$ cat src/rtl/weight_load_ctrl_pkg.sv
// Shared constants and state encoding for the weight-load controller.
package wt_ctrl_pkg;

  localparam int unsigned WT_DW    = 8;
  localparam int unsigned WT_DEPTH = 16;
  localparam int unsigned WT_AW    = 12;

  typedef logic [1:0] wl_state_t;

  localparam wl_state_t WL_IDLE  = 2'd0;
  localparam wl_state_t WL_FETCH = 2'd1;
  localparam wl_state_t WL_DRAIN = 2'd2;
  localparam wl_state_t WL_READY = 2'd3;

endpackage

$ cat src/rtl/weight_load_ctrl_if.sv
// Scheduler command, SRAM read port and weight-RF shift signals of the load controller.
interface weight_load_ctrl_if
  import wt_ctrl_pkg::*;
#(
  parameter int unsigned AW = WT_AW,
  parameter int unsigned DW = WT_DW
) ();

  logic          cmd_valid;
  logic [AW-1:0] cmd_base;
  logic          cmd_ready;
  logic          mem_req;
  logic [AW-1:0] mem_addr;
  logic          mem_gnt;
  logic [DW-1:0] mem_rdata;
  logic          rf_wen;
  logic [DW-1:0] rf_din;
  logic          weights_valid;
  logic          compute_done;
  logic          busy;

  modport master (
    input  cmd_valid, cmd_base, mem_gnt, mem_rdata, compute_done,
    output cmd_ready, mem_req, mem_addr, rf_wen, rf_din, weights_valid, busy
  );

  modport slave (
    output cmd_valid, cmd_base, mem_gnt, mem_rdata, compute_done,
    input  cmd_ready, mem_req, mem_addr, rf_wen, rf_din, weights_valid, busy
  );

endinterface

$ cat src/rtl/weight_load_ctrl.sv
// Fetches DEPTH consecutive weights from the shared SRAM and shifts them into the PE weight RF,
// then holds weights_valid until the PE array reports compute_done.
module weight_load_ctrl
  import wt_ctrl_pkg::*;
#(
  parameter int unsigned DEPTH = WT_DEPTH,
  parameter int unsigned AW    = WT_AW,
  parameter int unsigned DW    = WT_DW
) (
  input logic                clk,
  input logic                rst,
  weight_load_ctrl_if.master bus
);

  localparam int unsigned    CW   = $clog2(DEPTH) + 1;
  localparam logic [CW-1:0]  LAST = CW'(DEPTH - 1);

  wl_state_t     state_q, state_d;
  logic [AW-1:0] base_q, base_d;
  logic [CW-1:0] issue_cnt_q, issue_cnt_d;
  logic [CW-1:0] wr_cnt_q, wr_cnt_d;
  logic          rvalid_q;
  logic          issue;

  assign issue = (state_q == WL_FETCH) && bus.mem_gnt;

  always_comb begin
    state_d     = state_q;
    base_d      = base_q;
    issue_cnt_d = issue_cnt_q;
    wr_cnt_d    = wr_cnt_q;
    if (rvalid_q) begin
      wr_cnt_d = wr_cnt_q + 1'b1;
    end
    case (state_q)
      WL_IDLE: begin
        if (bus.cmd_valid) begin
          base_d      = bus.cmd_base;
          issue_cnt_d = '0;
          wr_cnt_d    = '0;
          state_d     = WL_FETCH;
        end
      end
      WL_FETCH: begin
        if (issue) begin
          issue_cnt_d = issue_cnt_q + 1'b1;
          if (issue_cnt_q == LAST) begin
            state_d = WL_DRAIN;
          end
        end
      end
      WL_DRAIN: begin
        // The write landing this cycle is the last one; the set is complete next cycle.
        if (rvalid_q && (wr_cnt_q == LAST)) begin
          state_d = WL_READY;
        end
      end
      WL_READY: begin
        if (bus.compute_done) begin
          state_d = WL_IDLE;
        end
      end
      default: state_d = WL_IDLE;
    endcase
  end

  always_ff @(posedge clk) begin
    if (rst) begin
      state_q     <= WL_IDLE;
      base_q      <= '0;
      issue_cnt_q <= '0;
      wr_cnt_q    <= '0;
      rvalid_q    <= 1'b0;
    end else begin
      state_q     <= state_d;
      base_q      <= base_d;
      issue_cnt_q <= issue_cnt_d;
      wr_cnt_q    <= wr_cnt_d;
      rvalid_q    <= issue;
    end
  end

  assign bus.cmd_ready     = (state_q == WL_IDLE);
  assign bus.mem_req       = (state_q == WL_FETCH);
  // Address arithmetic truncates to AW bits, so a load may wrap past the top of the SRAM.
  assign bus.mem_addr      = bus.mem_req ? (base_q + AW'(issue_cnt_q)) : '0;
  assign bus.rf_wen        = rvalid_q;
  assign bus.rf_din        = rvalid_q ? bus.mem_rdata : '0;
  assign bus.weights_valid = (state_q == WL_READY);
  assign bus.busy          = (state_q != WL_IDLE);

endmodule

$ cat src/flat_wrapper.sv
// flat-port wrapper written by rule: the top's interface ports become plain ports
module weight_load_ctrl_flat import wt_ctrl_pkg::*;
#(
  parameter int unsigned DEPTH = WT_DEPTH,
  parameter int unsigned AW    = WT_AW,
  parameter int unsigned DW    = WT_DW
)
  (clk, rst, bus_cmd_valid, bus_cmd_base, bus_mem_gnt, bus_mem_rdata, bus_compute_done, bus_cmd_ready, bus_mem_req, bus_mem_addr, bus_rf_wen, bus_rf_din, bus_weights_valid, bus_busy);
  weight_load_ctrl_if #(.AW(AW), .DW(DW)) bus_i ();
  input logic clk;
  input logic rst;
  input wire logic [$bits(bus_i.cmd_valid)-1:0] bus_cmd_valid;
  input wire logic [$bits(bus_i.cmd_base)-1:0] bus_cmd_base;
  input wire logic [$bits(bus_i.mem_gnt)-1:0] bus_mem_gnt;
  input wire logic [$bits(bus_i.mem_rdata)-1:0] bus_mem_rdata;
  input wire logic [$bits(bus_i.compute_done)-1:0] bus_compute_done;
  output wire logic [$bits(bus_i.cmd_ready)-1:0] bus_cmd_ready;
  output wire logic [$bits(bus_i.mem_req)-1:0] bus_mem_req;
  output wire logic [$bits(bus_i.mem_addr)-1:0] bus_mem_addr;
  output wire logic [$bits(bus_i.rf_wen)-1:0] bus_rf_wen;
  output wire logic [$bits(bus_i.rf_din)-1:0] bus_rf_din;
  output wire logic [$bits(bus_i.weights_valid)-1:0] bus_weights_valid;
  output wire logic [$bits(bus_i.busy)-1:0] bus_busy;
  assign bus_i.cmd_valid = bus_cmd_valid;
  assign bus_i.cmd_base = bus_cmd_base;
  assign bus_i.mem_gnt = bus_mem_gnt;
  assign bus_i.mem_rdata = bus_mem_rdata;
  assign bus_i.compute_done = bus_compute_done;
  assign bus_cmd_ready = bus_i.cmd_ready;
  assign bus_mem_req = bus_i.mem_req;
  assign bus_mem_addr = bus_i.mem_addr;
  assign bus_rf_wen = bus_i.rf_wen;
  assign bus_rf_din = bus_i.rf_din;
  assign bus_weights_valid = bus_i.weights_valid;
  assign bus_busy = bus_i.busy;
  weight_load_ctrl #(.DEPTH(DEPTH), .AW(AW), .DW(DW)) u_core (.clk(clk), .rst(rst), .bus(bus_i));
endmodule
$ cat config.mk
export PLATFORM = ihp-sg13g2
export DESIGN_NAME = weight_load_ctrl_flat
export DESIGN_NICKNAME = d
export VERILOG_FILES = /design/src/rtl/weight_load_ctrl_pkg.sv /design/src/rtl/weight_load_ctrl_if.sv /design/src/rtl/weight_load_ctrl.sv /design/src/flat_wrapper.sv
export SDC_FILE = /design/constraint.sdc
export NUM_CORES = 1
export LEC_CHECK = 0
export ABC_AREA = 1
export BUFFER_PORTS_ARGS = -buffer_cell sg13g2_buf_2
export CORE_UTILIZATION = 52
export DETAILED_ROUTE_END_ITERATION = 8
export PLACE_DENSITY_LB_ADDON = 0.2
export SLEW_MARGIN = 20
export SYNTH_ARGS = -nofsm -noshare
export SYNTH_HDL_FRONTEND = slang
export SYNTH_SLANG_ARGS = --single-unit
$ cat constraint.sdc
create_clock -name clk -period 1.6 [get_ports clk]
set_clock_uncertainty 0.1 [all_clocks]
set_input_delay 0.08 -clock clk [delete_from_list [all_inputs] [get_ports clk]]
set_output_delay 0.08 -clock clk [all_outputs]
set_load 0.03 [all_outputs]
* Word-level counts from Yosys, hierarchy flattened *
Cells that the tools add are included.
Widths: inputs -> output; s select.

word-level totals
  register bits after elaboration = 25
  bits in latches = 0
  memory bits (writable) = 0
  memory bits (read-only) = 0
  word-level logic and storage cells = 40
  memories = 0

cells by class
  add/subtract/negate cells = 3
  multipliers = 0
  div/mod/pow operators = 0
  order comparisons = 0
  equality and inequality tests = 10
  shift-type cells = 0
  muxes and demuxes = 14
  bitwise operators = 0
  reductions and logical operators = 8

operator list
  operator             number
  $mux 5               5
  $add 12x5->12        1
  $mux 12              1
  $add 5x1->5 const B  2
  $eq 5x4->1 const B   2
  $mux 2               5
  $pmux 5 s2           1
  $mux 8               1
  $ne 2x2->1 const B   4
  $pmux 2 s4           1
  $reduce_and 5->1     1
  $eq 2x2->1 const B   2
  $reduce_bool 2->1    2
  $reduce_and 3->1     1
  $eq 2x1->1 const B   1
  $logic_and 1x1->1    2
  $logic_not 2->1      1
  $ne 2x1->1 const B   1
  $reduce_and 2->1     1

* Depth between registers and ports, before layout *
Gate-level depths: netlist (run 1).

  word-level depth = 4
  depth in mapped cells = 13
  gate-level depth less buffers = 13

* Worst setup path before layout (run 1) *
OpenSTA, ideal clock, no wires.

  kind = register to register
  start = register u_core.state_q[1]
  end = register u_core.issue_cnt_q[2]
  arrival = 1333 ps
  data required time = 1375 ps
  setup slack = 43 ps
  stages on the path, launching flop included = 7
  buffers on the path = 0
  period minus slack after synthesis = 1557 ps
  path through = dfrbpq_1 -> nor2_1 -> inv_1 -> nor2_1 -> inv_1 -> nand2_1 -> nor3_1

between the ends
  elaborated cells on any way between the ends = 8
  those cells by class = eq/ne: 3; mux: 1; reduce/logical: 4

RTL lines
  what                                                                     RTL line                RTL
  start, declared                                                          weight_load_ctrl.sv:18  wl_state_t state_q, state_d;
  start signal, assigned                                                   weight_load_ctrl.sv:75  state_q <= state_d;
  $logic_not 2->1 (*)                                                      n/a
  via bus_cmd_ready                                                        flat_wrapper.sv:17      output wire logic [$bits(bus_i.cmd_ready)-1:0] bus_cmd_ready;
  $ne 2x2->1 (no source line) / $reduce_bool 2->1 (equally long branches)  n/a
  $reduce_and 3->1 (no source line)                                        n/a
  end signal, assigned                                                     weight_load_ctrl.sv:77  issue_cnt_q <= issue_cnt_d;
  end, declared                                                            weight_load_ctrl.sv:20  logic [CW-1:0] issue_cnt_q, issue_cnt_d;

The timed path passes the listed nets; every way through them passes the cells marked *.
A chain may end at the register's enable or synchronous reset.

* Worst setup path after layout (run 1) *
  start = register u_core.base_q[0]
  end = output bus_mem_addr[0]

between the ends
  word-level cells in the longest chain between the ends = 2

RTL lines
  what                    RTL line                RTL
  start, declared         weight_load_ctrl.sv:19  logic [AW-1:0] base_q, base_d;
  start signal, assigned  weight_load_ctrl.sv:76  base_q <= base_d;
  $add 12x5->12           weight_load_ctrl.sv:86  assign bus.mem_addr = bus.mem_req ? (base_q + AW'(issue_cnt_q)) : '0;
  $mux 12                 weight_load_ctrl.sv:86
  end, declared           flat_wrapper.sv:19      output wire logic [$bits(bus_i.mem_addr)-1:0] bus_mem_addr;

No other way between the ends.

==> flow_summary.html, run 1 <==
<table>
<tr><th>Metric</th><th>Value</th></tr>
<tr><th colspan="2">Power and ir drop</th></tr>
<tr><td>Power density normalized to cell area</td><td>around 380 mW/mm^2</td></tr>
<tr><td>Leakage Power</td><td>74.8 nW</td></tr>
<tr><td>Worst-case vdd ir drop</td><td>between 3 and 4 mV</td></tr>
<tr><th colspan="2">Placement</th></tr>
<tr><td>HPWL Detailed</td><td>4200 um</td></tr>
<tr><td>Placer congestion estimate</td><td>~0.49</td></tr>
<tr><td>PortBufs</td><td>49</td></tr>
<tr><td>Worst setup slack before clock tree synthesis</td><td>around 0.029 ns</td></tr>
<tr><th colspan="2">Routing</th></tr>
<tr><td>Detailed-route wire length</td><td>between 9000 and 10000 um</td></tr>
<tr><td>Number of vias after detailed routing</td><td>about 2200</td></tr>
<tr><td>Post-DR wirelength/cell</td><td>26.1 um</td></tr>
<tr><td>Drt via density</td><td>5.84</td></tr>
<tr><td>Drt first-iter violations</td><td>approximately 330</td></tr>
<tr><td>DRC</td><td>0</td></tr>
<tr><td>Antenna-violating nets left</td><td>0</td></tr>
<tr><td>First-pass iteration count of the detailed router</td><td>4</td></tr>
<tr><th colspan="2">Worst setup path</th></tr>
<tr><td>Crit-path max FO</td><td>3</td></tr>
<tr><td>Ordered list of cells on the worst path</td><td>nand2_2, buf_1, buf_1, buf_1, buf_1, buf_1, buf_1, buf_1, buf_1, buf_1, buf_1, buf_1, buf_1, buf_1, buf_1, inv_2, nor3_2, buf_8</td></tr>
<tr><td>Largest delay contributor family on the critical path</td><td>buffers and inverters</td></tr>
<tr><td>Delay of the slowest cell on the worst path</td><td>about 0.20 ns</td></tr>
<tr><td>Required time of the worst setup path</td><td>roughly 1.4 ns</td></tr>
<tr><td>Register-to-register path setup slack</td><td>between 0.15 and 0.2 ns</td></tr>
<tr><td>Type of the worst setup path</td><td>flip-flop to output pin</td></tr>
<tr><td>Top cell by count, worst path</td><td>sg13g2_buf_1</td></tr>
<tr><td>Data arrival time of the critical path</td><td>1.84 ns</td></tr>
<tr><td>Crit end category</td><td>output pin</td></tr>
<tr><td>WP buf/inv</td><td>16</td></tr>
<tr><td>Slowest cell on the critical path</td><td>sg13g2_dfrbpq_2</td></tr>
<tr><td>Type of element launching the critical path</td><td>flip-flop</td></tr>
<tr><th colspan="2">STA</th></tr>
<tr><td>Final hold viol count</td><td>0</td></tr>
<tr><td>Number of max-fanout violations in the final report</td><td>0</td></tr>
<tr><td>Min Clock Period, post-route</td><td>between 2 and 2.5 ns</td></tr>
<tr><td>Relative max-transition margin</td><td>roughly 90%</td></tr>
<tr><td>Slew of the pin with the lowest slew margin</td><td>roughly 0.25 ns</td></tr>
<tr><td>Setup repair after global routing missed its margin</td><td>yes</td></tr>
<tr><td>Final number of setup-violating endpoints</td><td>11</td></tr>
<tr><td>Worst hold slack</td><td>a little over 0.01 ns</td></tr>
<tr><td>Smallest setup slack after layout</td><td>-0.422 ns</td></tr>
<tr><td>Final Slew Violations</td><td>0</td></tr>
<tr><td>Max frequency</td><td>~500 MHz</td></tr>
<tr><td>Ratio of final minimum period to clock period</td><td>126%</td></tr>
<tr><th colspan="2">Synthesis</th></tr>
<tr><td>Top-area cell type share of the netlist area</td><td>46.9%</td></tr>
<tr><td>Yosys warning count</td><td>1</td></tr>
<tr><td>Register bit count reported by yosys</td><td>25</td></tr>
<tr><td>Post-Synthesis Cell Area</td><td>approximately 0.0026 sq mm</td></tr>
<tr><td>Post-synth top area cell</td><td>sg13g2_dfrbpq_1</td></tr>
<tr><td>Commonest register cell after synthesis</td><td>sg13g2_dfrbpq_1</td></tr>
<tr><td>Share of the yosys chip area belonging to registers</td><td>a little under half</td></tr>
<tr><td>Avg Inst Size Synth</td><td>~13 sq um</td></tr>
<tr><td>Top cells by instance count after synthesis</td><td>39 x sg13g2_inv_1, 27 x sg13g2_nand2_1, 25 x sg13g2_dfrbpq_1</td></tr>
<tr><td>Leading cell type by number of instances after synthesis</td><td>sg13g2_inv_1</td></tr>
<tr><td>Top post-synthesis cells by area</td><td>sg13g2_dfrbpq_1 47%, sg13g2_inv_1 8.1%, sg13g2_o21ai_1 7.6%</td></tr>
<tr><td>Post-synthesis cell type count</td><td>18</td></tr>
<tr><td>Syn Inst Count</td><td>about 200</td></tr>
<tr><th colspan="2">GRT</th></tr>
<tr><td>Global-route wire length before repair</td><td>around 12000 um</td></tr>
<tr><td>Initial antenna violation count</td><td>0</td></tr>
<tr><td>Remaining global-route overflow</td><td>0</td></tr>
<tr><td>Pin count of the biggest net entering global routing</td><td>9</td></tr>
<tr><td>Number of global-route vias before repair</td><td>approximately 1800</td></tr>
<tr><td>Total routing usage reported by global routing</td><td>a little under 10%</td></tr>
<tr><th colspan="2">Floorplanning</th></tr>
<tr><td>Die W</td><td>about 110 um</td></tr>
<tr><td>Area of the die</td><td>0.0112 sq mm</td></tr>
<tr><td>I/O pin total</td><td>50</td></tr>
<tr><td>Floorplan die height</td><td>106 um</td></tr>
<tr><td>Tap cell count</td><td>0</td></tr>
<tr><td>Cell row count</td><td>18</td></tr>
<tr><td>Placeable core region</td><td>0.00480 sq mm</td></tr>
<tr><td>Starting density of the core</td><td>between 50 and 60%</td></tr>
<tr><th colspan="2">Cells and area</th></tr>
<tr><td>Layout cell share with drive strength beyond 1</td><td>about a quarter</td></tr>
<tr><td>Nets@finish</td><td>between 300 and 400</td></tr>
<tr><td>Synthesis-to-layout area growth</td><td>65.8%</td></tr>
<tr><td>Count of filler cells inserted in the layout</td><td>about 120</td></tr>
<tr><td>Diode insertion count for antenna repair</td><td>0</td></tr>
<tr><td>Multi-input gate area in the final layout</td><td>~0.0012 sq mm</td></tr>
<tr><td>Post-layout utilization of the core</td><td>approximately 90%</td></tr>
<tr><td>Reg area</td><td>0.00124 sq mm</td></tr>
<tr><th colspan="2">Clocking</th></tr>
<tr><td>TritonCTS clock tree</td><td>done</td></tr>
<tr><td>Sink Count</td><td>25</td></tr>
<tr><td>Root Buffer</td><td>sg13g2_buf_4</td></tr>
<tr><td>Clock insertion delay at the later pin of the skew report</td><td>roughly 0.20 ns</td></tr>
<tr><td>CTS H-tree lvls</td><td>2</td></tr>
<tr><td>Number of buffers added by the clock tree synthesis step</td><td>5</td></tr>
<tr><td>Buffers from clock root to sink, at most</td><td>2</td></tr>
<tr><td>Clock slew at the register clock pins of the worst setup and hold paths</td><td>0.06 ns</td></tr>
<tr><th colspan="2">Min path</th></tr>
<tr><td>Worst min-delay path category</td><td>input pin to flip-flop</td></tr>
<tr><th colspan="2">Run</th></tr>
<tr><td>Max-Cap Viols</td><td>0</td></tr>
<tr><th colspan="2">Status</th></tr>
<tr><td>Violated checks</td><td>negative setup slack</td></tr>
<tr><td>Result of the run</td><td>finished with violations</td></tr>
</table>
[layout by cell type (no fill, tap or decap), types with 11 or more instances in the layout]
cell	n
sg13g2_dlygate4sd3_1	14
sg13g2_tiehi	25
sg13g2_buf_2	48
sg13g2_dfrbpq_1	19
sg13g2_a21oi_1	19
sg13g2_buf_1	73
sg13g2_inv_1	39
sg13g2_o21ai_1	22
sg13g2_nor3_1	11
sg13g2_nor2_1	18
sg13g2_nand2_1	26
[cell type report]
cell class / count / share of cell area (%)
Clock buffer: 5 / 1.68
Clock inverter: 3 / 0.377
Inverter: 39 / 5.03
Multi-Input combinational cell: 131 / 27.7
Sequential cell: 25 / 28.5
Tie cell: 25 / 4.19
Timing Repair Buffer: 144 / 32.5
[power by group]
part           total (W)  switching (W)  internal, W
logic           0.000403       0.000252     0.000151
clock network   0.000282       0.000160     0.000122
registers       0.000954      0.0000370     0.000917
total            0.00164       0.000449      0.00119
[flip-flops by register name, summed over array words and instances (netlist names)]
register / flops
u_core.base_q: 12
u_core.issue_cnt_q: 5
u_core.wr_cnt_q: 5
u_core.state_q: 2
u_core.bus.rf_wen: 1
[layer usage]
metal	vias to the layer above	GRT usage (%)	routed length, um
Metal1	964	-	-
Metal2	981	27.6	4540
Metal3	219	12.3	3690
Metal4	8	1.01	1440
Metal5	-	0	13
[through the flow]
step	std cells	power, W	instance area [sq um]	setup TNS [ns]
3_5_place_dp	277	0.00123	3270	0
6_report	372	0.00164	4330	-2.90
2_1_floorplan	223	0.00113	2790	0
4_1_cts	350	0.00154	4020	-0.932
3_3_place_gp	277	0.00123	3270	0
5_1_grt	372	0.00169	4330	-4.31
[final timing paths]
kind / start / endpoint / cells after the start
worst max register to register: u_core.state_q[1] / u_core.base_q[7] / 6
worst max-delay path: u_core.base_q[0] / bus_mem_addr[0] / 18
worst min register to register: u_core.wr_cnt_q[1] / u_core.wr_cnt_q[1] / 2
worst min-delay path: bus_compute_done / u_core.state_q[1] / 3
[cell families (layout without fill, tap and decap cells)]
group,after synthesis,after routing,synth area share (%)
flip-flops,25,25,46.9
buffers and inverters,42,191,8.96
other,1,25,0.278
XOR/XNOR,3,3,1.67
AND/OR/NAND/NOR,87,87,28.0
AO/OA/AOI/OAI,41,41,14.2
[timing repair]
action                                  in CTS  in global routing
hold buffers                                14                  0
pin swaps                                    7                 12
endpoints found under the setup margin       5                 10
gates resized for setup                     12                 27
setup buffers                               52                 44
hold endpoints to repair                    16                  0
[tightest hold or removal path, cell delays in order]
cell and delay [ns]:
sg13g2_buf_2 0.06, sg13g2_nor2b_1 0.10, sg13g2_nor3_1 0.05
(Power assumes the default switching activity.)
==> run 2, diff against run 1 <==
ABC_AREA = unset   (was 1)
CTS_CLUSTER_DIAMETER = 100   (was unset)
==> flow_summary.html, run 2 <==
<table>
<tr><th>Metric</th><th>Value</th></tr>
<tr><th colspan="2">Floorplanning</th></tr>
<tr><td>Cell row count</td><td>18 (unchanged)</td></tr>
<tr><td>Die W</td><td>107 um (+1.1%)</td></tr>
<tr><td>Tap cell count</td><td>0 (unchanged)</td></tr>
<tr><td>Placeable core region</td><td>0.00487 sq mm (+1.4%)</td></tr>
<tr><td>Starting density of the core</td><td>55.5% (+1.1 points)</td></tr>
<tr><td>Floorplan die height</td><td>107 um (+1.1%)</td></tr>
<tr><td>I/O pin total</td><td>50 (unchanged)</td></tr>
<tr><td>Area of the die</td><td>0.0115 sq mm (+2.3%)</td></tr>
<tr><th colspan="2">Clocking</th></tr>
<tr><td>Sink Count</td><td>25 (unchanged)</td></tr>
<tr><td>Number of buffers added by the clock tree synthesis step</td><td>5 (unchanged)</td></tr>
<tr><td>Clock slew at the register clock pins of the worst setup and hold paths</td><td>0.05 ns (about the same)</td></tr>
<tr><td>TritonCTS clock tree</td><td>done</td></tr>
<tr><td>Root Buffer</td><td>sg13g2_buf_4</td></tr>
<tr><td>Clock insertion delay at the later pin of the skew report</td><td>0.19 ns (about the same)</td></tr>
<tr><td>Buffers from clock root to sink, at most</td><td>2 (unchanged)</td></tr>
<tr><td>CTS H-tree lvls</td><td>2 (unchanged)</td></tr>
<tr><th colspan="2">STA</th></tr>
<tr><td>Min Clock Period, post-route</td><td>1.51 ns (-0.510 ns)</td></tr>
<tr><td>Final hold viol count</td><td>0 (unchanged)</td></tr>
<tr><td>Setup TNS</td><td>0 ns (+2.90 ns)</td></tr>
<tr><td>Number of max-fanout violations in the final report</td><td>0 (unchanged)</td></tr>
<tr><td>Relative max-transition margin</td><td>91.6% (+1.4 points)</td></tr>
<tr><td>Slew of the pin with the lowest slew margin</td><td>0.211 ns (-0.0353 ns)</td></tr>
<tr><td>Final number of setup-violating endpoints</td><td>0 (-11)</td></tr>
<tr><td>Ratio of final minimum period to clock period</td><td>94.5% (-32 points)</td></tr>
<tr><td>Final Slew Violations</td><td>0 (unchanged)</td></tr>
<tr><td>Max frequency</td><td>661 MHz (+34%)</td></tr>
<tr><td>Setup repair after global routing missed its margin</td><td>no</td></tr>
<tr><th colspan="2">Power and ir drop</th></tr>
<tr><td>Total internal power</td><td>0.00106 W (-11%)</td></tr>
<tr><td>Sw Share</td><td>17.9% (-9.5 points)</td></tr>
<tr><td>Combinational fraction of design power</td><td>11.7% (-13 points)</td></tr>
<tr><td>Flop pwr share</td><td>68.5% (+10 points)</td></tr>
<tr><td>Reported net switching power</td><td>0.000232 W (-48%)</td></tr>
<tr><td>Power density normalized to cell area</td><td>352 mW/mm^2 (-7.0%)</td></tr>
<tr><td>Clock Power Share</td><td>19.9% (+2.7 points)</td></tr>
<tr><td>Leakage Power</td><td>93.4 nW (+25%)</td></tr>
<tr><td>Worst-case vdd ir drop</td><td>4.21 mV (+25%)</td></tr>
<tr><th colspan="2">Routing</th></tr>
<tr><td>Number of vias after detailed routing</td><td>1407 (-35%)</td></tr>
<tr><td>Drt first-iter violations</td><td>52 (-84%)</td></tr>
<tr><td>Antenna-violating nets left</td><td>0 (unchanged)</td></tr>
<tr><td>First-pass iteration count of the detailed router</td><td>4 (unchanged)</td></tr>
<tr><td>Post-DR wirelength/cell</td><td>18.1 um (-30%)</td></tr>
<tr><td>Detailed-route wire length</td><td>5230 um (-46%)</td></tr>
<tr><td>Drt via density</td><td>4.89 (-16%)</td></tr>
<tr><td>DRC</td><td>0 (unchanged)</td></tr>
<tr><th colspan="2">Cells and area</th></tr>
<tr><td>Multi-input gate area in the final layout</td><td>0.00138 sq mm (+15%)</td></tr>
<tr><td>Layout cell share with drive strength beyond 1</td><td>20.8% (-4.2 points)</td></tr>
<tr><td>Nets@finish</td><td>312 (-21%)</td></tr>
<tr><td>Design Area, Final</td><td>0.00367 sq mm (-15%)</td></tr>
<tr><td>Top library cells by usage in the layout, fill and taps aside</td><td>49 x sg13g2_buf_2, 37 x sg13g2_nand2_1, 31 x sg13g2_nor2_1</td></tr>
<tr><td>Largest register by flop count</td><td>u_core.base_q</td></tr>
<tr><td>Synthesis-to-layout area growth</td><td>35.9%</td></tr>
<tr><td>Number of flip-flops in the largest register</td><td>12 (unchanged)</td></tr>
<tr><td>Largest registers</td><td>u_core.base_q: 12 flops, u_core.issue_cnt_q: 5 flops, u_core.wr_cnt_q: 5 flops</td></tr>
<tr><td>Reg area</td><td>0.00123 sq mm (-0.44%)</td></tr>
<tr><td>Diode insertion count for antenna repair</td><td>0 (unchanged)</td></tr>
<tr><td>Most common cell after layout, fill and taps aside</td><td>sg13g2_buf_2</td></tr>
<tr><td>Count of filler cells inserted in the layout</td><td>237 (+94%)</td></tr>
<tr><th colspan="2">Worst setup path</th></tr>
<tr><td>Type of the worst setup path</td><td>flip-flop to output pin</td></tr>
<tr><td>Crit-path max FO</td><td>7 (+4)</td></tr>
<tr><td>Type of element launching the critical path</td><td>flip-flop</td></tr>
<tr><td>Crit end category</td><td>output pin</td></tr>
<tr><td>Required time of the worst setup path</td><td>1.42 ns (about the same)</td></tr>
<tr><td>Data arrival time of the critical path</td><td>1.33 ns (-0.51 ns)</td></tr>
<tr><th colspan="2">Synthesis</th></tr>
<tr><td>Commonest register cell after synthesis</td><td>sg13g2_dfrbpq_1</td></tr>
<tr><td>Top-area cell type share of the netlist area</td><td>45.3% (-1.5 points)</td></tr>
<tr><td>Post-synthesis cell type count</td><td>24 (+6)</td></tr>
<tr><td>Leading cell type by number of instances after synthesis</td><td>sg13g2_nand2_1</td></tr>
<tr><td>Top cells by instance count after synthesis</td><td>37 x sg13g2_nand2_1, 31 x sg13g2_nor2_1, 25 x sg13g2_dfrbpq_1</td></tr>
<tr><td>Register bit count reported by yosys</td><td>25 (unchanged)</td></tr>
<tr><td>Syn Inst Count</td><td>189 (-5.0%)</td></tr>
<tr><td>Avg Inst Size Synth</td><td>14.3 sq um (+8.9%)</td></tr>
<tr><td>Post-synth top area cell</td><td>sg13g2_dfrbpq_1</td></tr>
<tr><td>Share of the yosys chip area belonging to registers</td><td>45.3% (-1.5 points)</td></tr>
<tr><td>Yosys warning count</td><td>1 (unchanged)</td></tr>
<tr><td>Top post-synthesis cells by area</td><td>sg13g2_dfrbpq_1 45%, sg13g2_nand2_1 9.9%, sg13g2_nor2_1 8.3%</td></tr>
<tr><td>Post-Synthesis Cell Area</td><td>0.00270 sq mm (+3.4%)</td></tr>
<tr><th colspan="2">Placement</th></tr>
<tr><td>Placer congestion estimate</td><td>0.495 (+0.96%)</td></tr>
<tr><td>HPWL Detailed</td><td>4100 um (-2.4%)</td></tr>
<tr><td>PortBufs</td><td>49 (unchanged)</td></tr>
<tr><td>Post-DP Area</td><td>0.00334 sq mm (+2.3%)</td></tr>
<tr><th colspan="2">GRT</th></tr>
<tr><td>Pin count of the biggest net entering global routing</td><td>9 (unchanged)</td></tr>
<tr><td>Global-route wire length before repair</td><td>8450 um (-29%)</td></tr>
<tr><td>Initial antenna violation count</td><td>0 (unchanged)</td></tr>
<tr><td>Metal3 demand-to-capacity share in global routing</td><td>9.97% (-2.3 points)</td></tr>
<tr><td>Most crowded layer after global routing</td><td>Metal2</td></tr>
<tr><td>Total routing usage reported by global routing</td><td>6.72% (-3.0 points)</td></tr>
<tr><td>Metal2 Resource Use GR</td><td>17.9% (-9.7 points)</td></tr>
<tr><td>Number of global-route vias before repair</td><td>1456 (-18%)</td></tr>
<tr><td>Remaining global-route overflow</td><td>0 (unchanged)</td></tr>
<tr><td>GR Util Metal4</td><td>0% (-1.0 points)</td></tr>
<tr><th colspan="2">Status</th></tr>
<tr><td>Result of the run</td><td>completed</td></tr>
<tr><th colspan="2">Min path</th></tr>
<tr><td>Worst min-delay path category</td><td>input pin to flip-flop</td></tr>
<tr><th colspan="2">Run</th></tr>
<tr><td>Max-Cap Viols</td><td>0 (unchanged)</td></tr>
</table>
-- run 2: changes by cell type in the layout (fill, tap and decap cells not counted), moves of 9 or more --
| cell | before | now |
|---|---|---|
| sg13g2_nand2_2 | 10 | 0 |
| sg13g2_o21ai_1 | 22 | 5 |
| sg13g2_nand2_1 | 26 | 37 |
| sg13g2_inv_1 | 39 | 12 |
| sg13g2_buf_1 | 73 | 10 |
| sg13g2_xnor2_1 | 0 | 14 |
| sg13g2_nor2_1 | 18 | 31 |
| sg13g2_buf_8 | 9 | 0 |
| sg13g2_and2_1 | 1 | 12 |
-- run 2: layer usage --
layer,wire length (um),up-vias
Metal4,100,0
Metal1,-,804
Metal5,0,-
Metal2,3050,582
Metal3,2080,21
-- run 2: power groups by stage --
stage / clock, W / sequential [W] / combinational [W]
finish: 0.000257 / 0.000885 / 0.000151
global route: 0.000293 / 0.000886 / 0.000168
CTS: 0.000265 / 0.000884 / 0.000149
detailed placement: 0 / 0.000896 / 0.000128
global placement: 0 / 0.000895 / 0.000126
floorplan: 0 / 0.000892 / 0.0000795
-- run 2: cell type report --
| cell class | instances | share of cell area [%] |
|---|---|---|
| Multi-Input combinational cell | 148 | 37.5 |
| Sequential cell | 25 | 33.5 |
| Timing Repair Buffer | 73 | 20.3 |
| Tie cell | 25 | 4.94 |
| Clock buffer | 5 | 1.98 |
| Inverter | 9 | 1.33 |
| Clock inverter | 3 | 0.445 |
-- run 2: what timing repair did --
item / in CTS / in global routing
cloned: 0 / 0
endpoints found under the setup margin: 1 / 7
gates resized for setup: 0 / 3
hold buffers: 14 / 0
pin swaps: 1 / 2
hold endpoints to repair: 13 / 0
setup buffers: 1 / 0
-- run 2: cell families (layout without fill, tap and decap cells) --
| logic type | count (synthesis) | in the layout | synth area share [%] |
|---|---|---|---|
| other cells | 1 | 25 | 0.269 |
| flops | 25 | 25 | 45.3 |
| compound gates | 26 | 26 | 9.53 |
| buf+inv | 15 | 90 | 3.43 |
| xor+xnor | 20 | 20 | 10.7 |
| mux | 1 | 1 | 0.739 |
| simple gates | 101 | 101 | 30.0 |
-- run 2: critical path: stages, from the launching register on --
cell,delay [ns]
sg13g2_dfrbpq_2,0.23
sg13g2_a22oi_1,0.10
sg13g2_o21ai_1,0.13
sg13g2_a221oi_1,0.11
sg13g2_or3_2,0.22
sg13g2_or3_1,0.17
sg13g2_a21oi_2,0.07
sg13g2_buf_2,0.12
-- run 2: per-stage QoR --
stage / hold WS [ns] / util [%] / setup slack [ns] / instances / power (W)
final: 0.0109 / 75.5 / 0.0880 / 288 / 0.00129
after global routing: 0.0117 / 75.5 / 0.00342 / 288 / 0.00135
after CTS: 0.00230 / 75.4 / 0.00514 / 288 / 0.00130
after detailed placement: 0.143 / 68.7 / 0.196 / 265 / 0.00102
after global placement: 0.142 / 68.7 / 0.216 / 265 / 0.00102
after floorplan: 0.0663 / - / 0.257 / 213 / 0.000972
-- run 2: worst paths after layout --
check	from	to	slack (ns)	depth (start not counted)
max	u_core.issue_cnt_q[0]	bus_mem_addr[11]	0.09	7
min	bus_mem_gnt	u_core.state_q[1]	0.01	3
max reg2reg	u_core.state_q[0]	u_core.base_q[9]	0.27	5
min reg2reg	u_core.base_q[4]	u_core.base_q[4]	0.21	2
==> run 3, diff against run 2 <==
RECOVER_POWER = 25   (was unset)
==> flow_summary.html, run 3 (same netlist as run 2, synthesis figures left out) <==
<table>
<tr><th>Metric</th><th>Value</th></tr>
<tr><th colspan="2">Status</th></tr>
<tr><td>Result of the run</td><td>completed</td></tr>
<tr><th colspan="2">Cells and area</th></tr>
<tr><td>Nets@finish</td><td>312 (unchanged)</td></tr>
<tr><td>Synthesis-to-layout area growth</td><td>35.4%</td></tr>
<tr><td>Top library cells by usage in the layout, fill and taps aside</td><td>41 x sg13g2_buf_2, 37 x sg13g2_nand2_1, 31 x sg13g2_nor2_1</td></tr>
<tr><td>Number of flip-flops in the largest register</td><td>12 (unchanged)</td></tr>
<tr><td>Largest register by flop count</td><td>u_core.base_q</td></tr>
<tr><td>Layout cell share with drive strength beyond 1</td><td>18.1% (-2.8 points)</td></tr>
<tr><td>Diode insertion count for antenna repair</td><td>0 (unchanged)</td></tr>
<tr><td>Largest registers</td><td>u_core.base_q: 12 flops, u_core.issue_cnt_q: 5 flops, u_core.wr_cnt_q: 5 flops</td></tr>
<tr><td>Most common cell after layout, fill and taps aside</td><td>sg13g2_buf_2</td></tr>
<tr><td>Design Area, Final</td><td>0.00366 sq mm (-0.40%)</td></tr>
<tr><th colspan="2">Clocking</th></tr>
<tr><td>Buffers from clock root to sink, at most</td><td>2 (unchanged)</td></tr>
<tr><td>TritonCTS clock tree</td><td>done</td></tr>
<tr><td>Number of buffers added by the clock tree synthesis step</td><td>5 (unchanged)</td></tr>
<tr><td>Clock slew at the register clock pins of the worst setup and hold paths</td><td>0.05 ns (about the same)</td></tr>
<tr><td>Root Buffer</td><td>sg13g2_buf_4</td></tr>
<tr><td>CTS H-tree lvls</td><td>2 (unchanged)</td></tr>
<tr><td>Sink Count</td><td>25 (unchanged)</td></tr>
<tr><td>Clock insertion delay at the later pin of the skew report</td><td>0.19 ns (about the same)</td></tr>
<tr><th colspan="2">Routing</th></tr>
<tr><td>DRC</td><td>0 (unchanged)</td></tr>
<tr><td>Drt first-iter violations</td><td>62 (+19%)</td></tr>
<tr><td>Antenna-violating nets left</td><td>0 (unchanged)</td></tr>
<tr><td>Detailed-route wire length</td><td>5210 um (-0.27%)</td></tr>
<tr><td>First-pass iteration count of the detailed router</td><td>4 (unchanged)</td></tr>
<tr><td>Number of vias after detailed routing</td><td>1408 (+0.071%)</td></tr>
<tr><td>Post-DR wirelength/cell</td><td>18.1 um (-0.27%)</td></tr>
<tr><td>Drt via density</td><td>4.89 (about the same)</td></tr>
<tr><th colspan="2">Worst setup path</th></tr>
<tr><td>Data arrival time of the critical path</td><td>1.33 ns (about the same)</td></tr>
<tr><td>Crit-path max FO</td><td>7 (unchanged)</td></tr>
<tr><td>Crit end category</td><td>output pin</td></tr>
<tr><td>Type of the worst setup path</td><td>flip-flop to output pin</td></tr>
<tr><td>Type of element launching the critical path</td><td>flip-flop</td></tr>
<tr><td>Required time of the worst setup path</td><td>1.42 ns (about the same)</td></tr>
<tr><th colspan="2">Floorplanning</th></tr>
<tr><td>Die W</td><td>107 um (unchanged)</td></tr>
<tr><td>Cell row count</td><td>18 (unchanged)</td></tr>
<tr><td>Floorplan die height</td><td>107 um (unchanged)</td></tr>
<tr><td>Tap cell count</td><td>0 (unchanged)</td></tr>
<tr><td>Area of the die</td><td>0.0115 sq mm (unchanged)</td></tr>
<tr><td>Starting density of the core</td><td>55.5% (unchanged)</td></tr>
<tr><td>Placeable core region</td><td>0.00487 sq mm (unchanged)</td></tr>
<tr><td>I/O pin total</td><td>50 (unchanged)</td></tr>
<tr><th colspan="2">GRT</th></tr>
<tr><td>Initial antenna violation count</td><td>0 (unchanged)</td></tr>
<tr><td>Remaining global-route overflow</td><td>0 (unchanged)</td></tr>
<tr><td>Number of global-route vias before repair</td><td>1456 (unchanged)</td></tr>
<tr><td>Pin count of the biggest net entering global routing</td><td>9 (unchanged)</td></tr>
<tr><td>Total routing usage reported by global routing</td><td>6.72% (unchanged)</td></tr>
<tr><td>Global-route wire length before repair</td><td>8450 um (unchanged)</td></tr>
<tr><th colspan="2">STA</th></tr>
<tr><td>Slew of the pin with the lowest slew margin</td><td>0.212 ns (+0.000419 ns)</td></tr>
<tr><td>Min Clock Period, post-route</td><td>1.51 ns (-0.00165 ns)</td></tr>
<tr><td>Ratio of final minimum period to clock period</td><td>94.4% (-0.10 points)</td></tr>
<tr><td>Smallest setup slack after layout</td><td>0.0896 ns (+0.00165 ns)</td></tr>
<tr><td>Max frequency</td><td>662 MHz (+0.11%)</td></tr>
<tr><td>Relative max-transition margin</td><td>91.6% (about the same)</td></tr>
<tr><td>Final Slew Violations</td><td>0 (unchanged)</td></tr>
<tr><td>Final number of setup-violating endpoints</td><td>0 (unchanged)</td></tr>
<tr><td>Final hold viol count</td><td>0 (unchanged)</td></tr>
<tr><td>Number of max-fanout violations in the final report</td><td>0 (unchanged)</td></tr>
<tr><td>Setup TNS</td><td>0 ns (unchanged)</td></tr>
<tr><td>Worst hold slack</td><td>0.0112 ns (+0.000284 ns)</td></tr>
<tr><td>Setup repair after global routing missed its margin</td><td>no</td></tr>
<tr><th colspan="2">Placement</th></tr>
<tr><td>PortBufs</td><td>49 (unchanged)</td></tr>
<tr><td>Worst setup slack before clock tree synthesis</td><td>0.196 ns (unchanged)</td></tr>
<tr><td>Post-DP Area</td><td>0.00334 sq mm (unchanged)</td></tr>
<tr><td>HPWL Detailed</td><td>4100 um (unchanged)</td></tr>
<tr><td>Placer congestion estimate</td><td>0.495 (unchanged)</td></tr>
<tr><th colspan="2">Power and ir drop</th></tr>
<tr><td>Design Power</td><td>0.00129 W (-0.14%)</td></tr>
<tr><td>Leakage Power</td><td>93.5 nW (+0.15%)</td></tr>
<tr><td>Worst-case vdd ir drop</td><td>4.44 mV (+5.5%)</td></tr>
<tr><td>Power density normalized to cell area</td><td>353 mW/mm^2 (+0.25%)</td></tr>
<tr><th colspan="2">Min path</th></tr>
<tr><td>Worst min-delay path category</td><td>input pin to flip-flop</td></tr>
<tr><th colspan="2">Run</th></tr>
<tr><td>Max-Cap Viols</td><td>0 (unchanged)</td></tr>
</table>
## run 3: worst paths after layout
kind	start	end	slack (ns)	cells past startpoint
max	u_core.issue_cnt_q[0]	bus_mem_addr[11]	0.09	7
min	bus_mem_gnt	u_core.state_q[1]	0.01	3
max reg2reg	u_core.state_q[0]	u_core.base_q[9]	0.27	5
min reg2reg	u_core.base_q[4]	u_core.base_q[4]	0.21	2
## run 3: per-layer routing
layer / vias to the layer above / share of wire, % / wire length (um) / track usage (%)
Metal2: 582 / 57 / 2990 / 17.9
Metal5: - / 0 / 0 / 0
Metal1: 802 / - / - / -
Metal4: 0 / 2.8 / 144 / 0
Metal3: 24 / 40 / 2070 / 9.97
## run 3: through the flow
stage / cells / utilization (%)
2_1_floorplan: 213 / -
4_1_cts: 288 / 75.4
3_5_place_dp: 265 / 68.7
6_report: 288 / 75.2
3_3_place_gp: 265 / 68.7
5_1_grt: 288 / 75.2
## run 3: cell type report
class	count	area (sq um)
repair buffers	73	731
flip-flops and latches	25	1230
clock inverters	3	16.3
clock buffers	5	72.6
fillers	239	1210
multi-input cells	148	1380
inverters	9	49.0
tie cells	25	181
## run 3: timing repair
item	CTS	global route
hold buffers	14	0
endpoints found under the hold margin	13	0
endpoints found under the setup margin	1	7
pin swaps	1	2
setup buffers	1	0
gates cloned	0	0
gates resized for setup	0	3
## run 3: power breakdown
group / switching [W] / internal, W / total [W]
combinational: 0.0000803 / 0.0000686 / 0.000149
clock: 0.000136 / 0.000121 / 0.000257
sequential: 0.0000155 / 0.000870 / 0.000885
## run 3: critical path: stages (launching register included)
cell and delay [ns]:
sg13g2_dfrbpq_2 0.23, sg13g2_a22oi_1 0.10, sg13g2_o21ai_1 0.13, sg13g2_a221oi_1 0.11
sg13g2_or3_2 0.22, sg13g2_or3_1 0.17, sg13g2_a21oi_2 0.07, sg13g2_buf_2 0.12
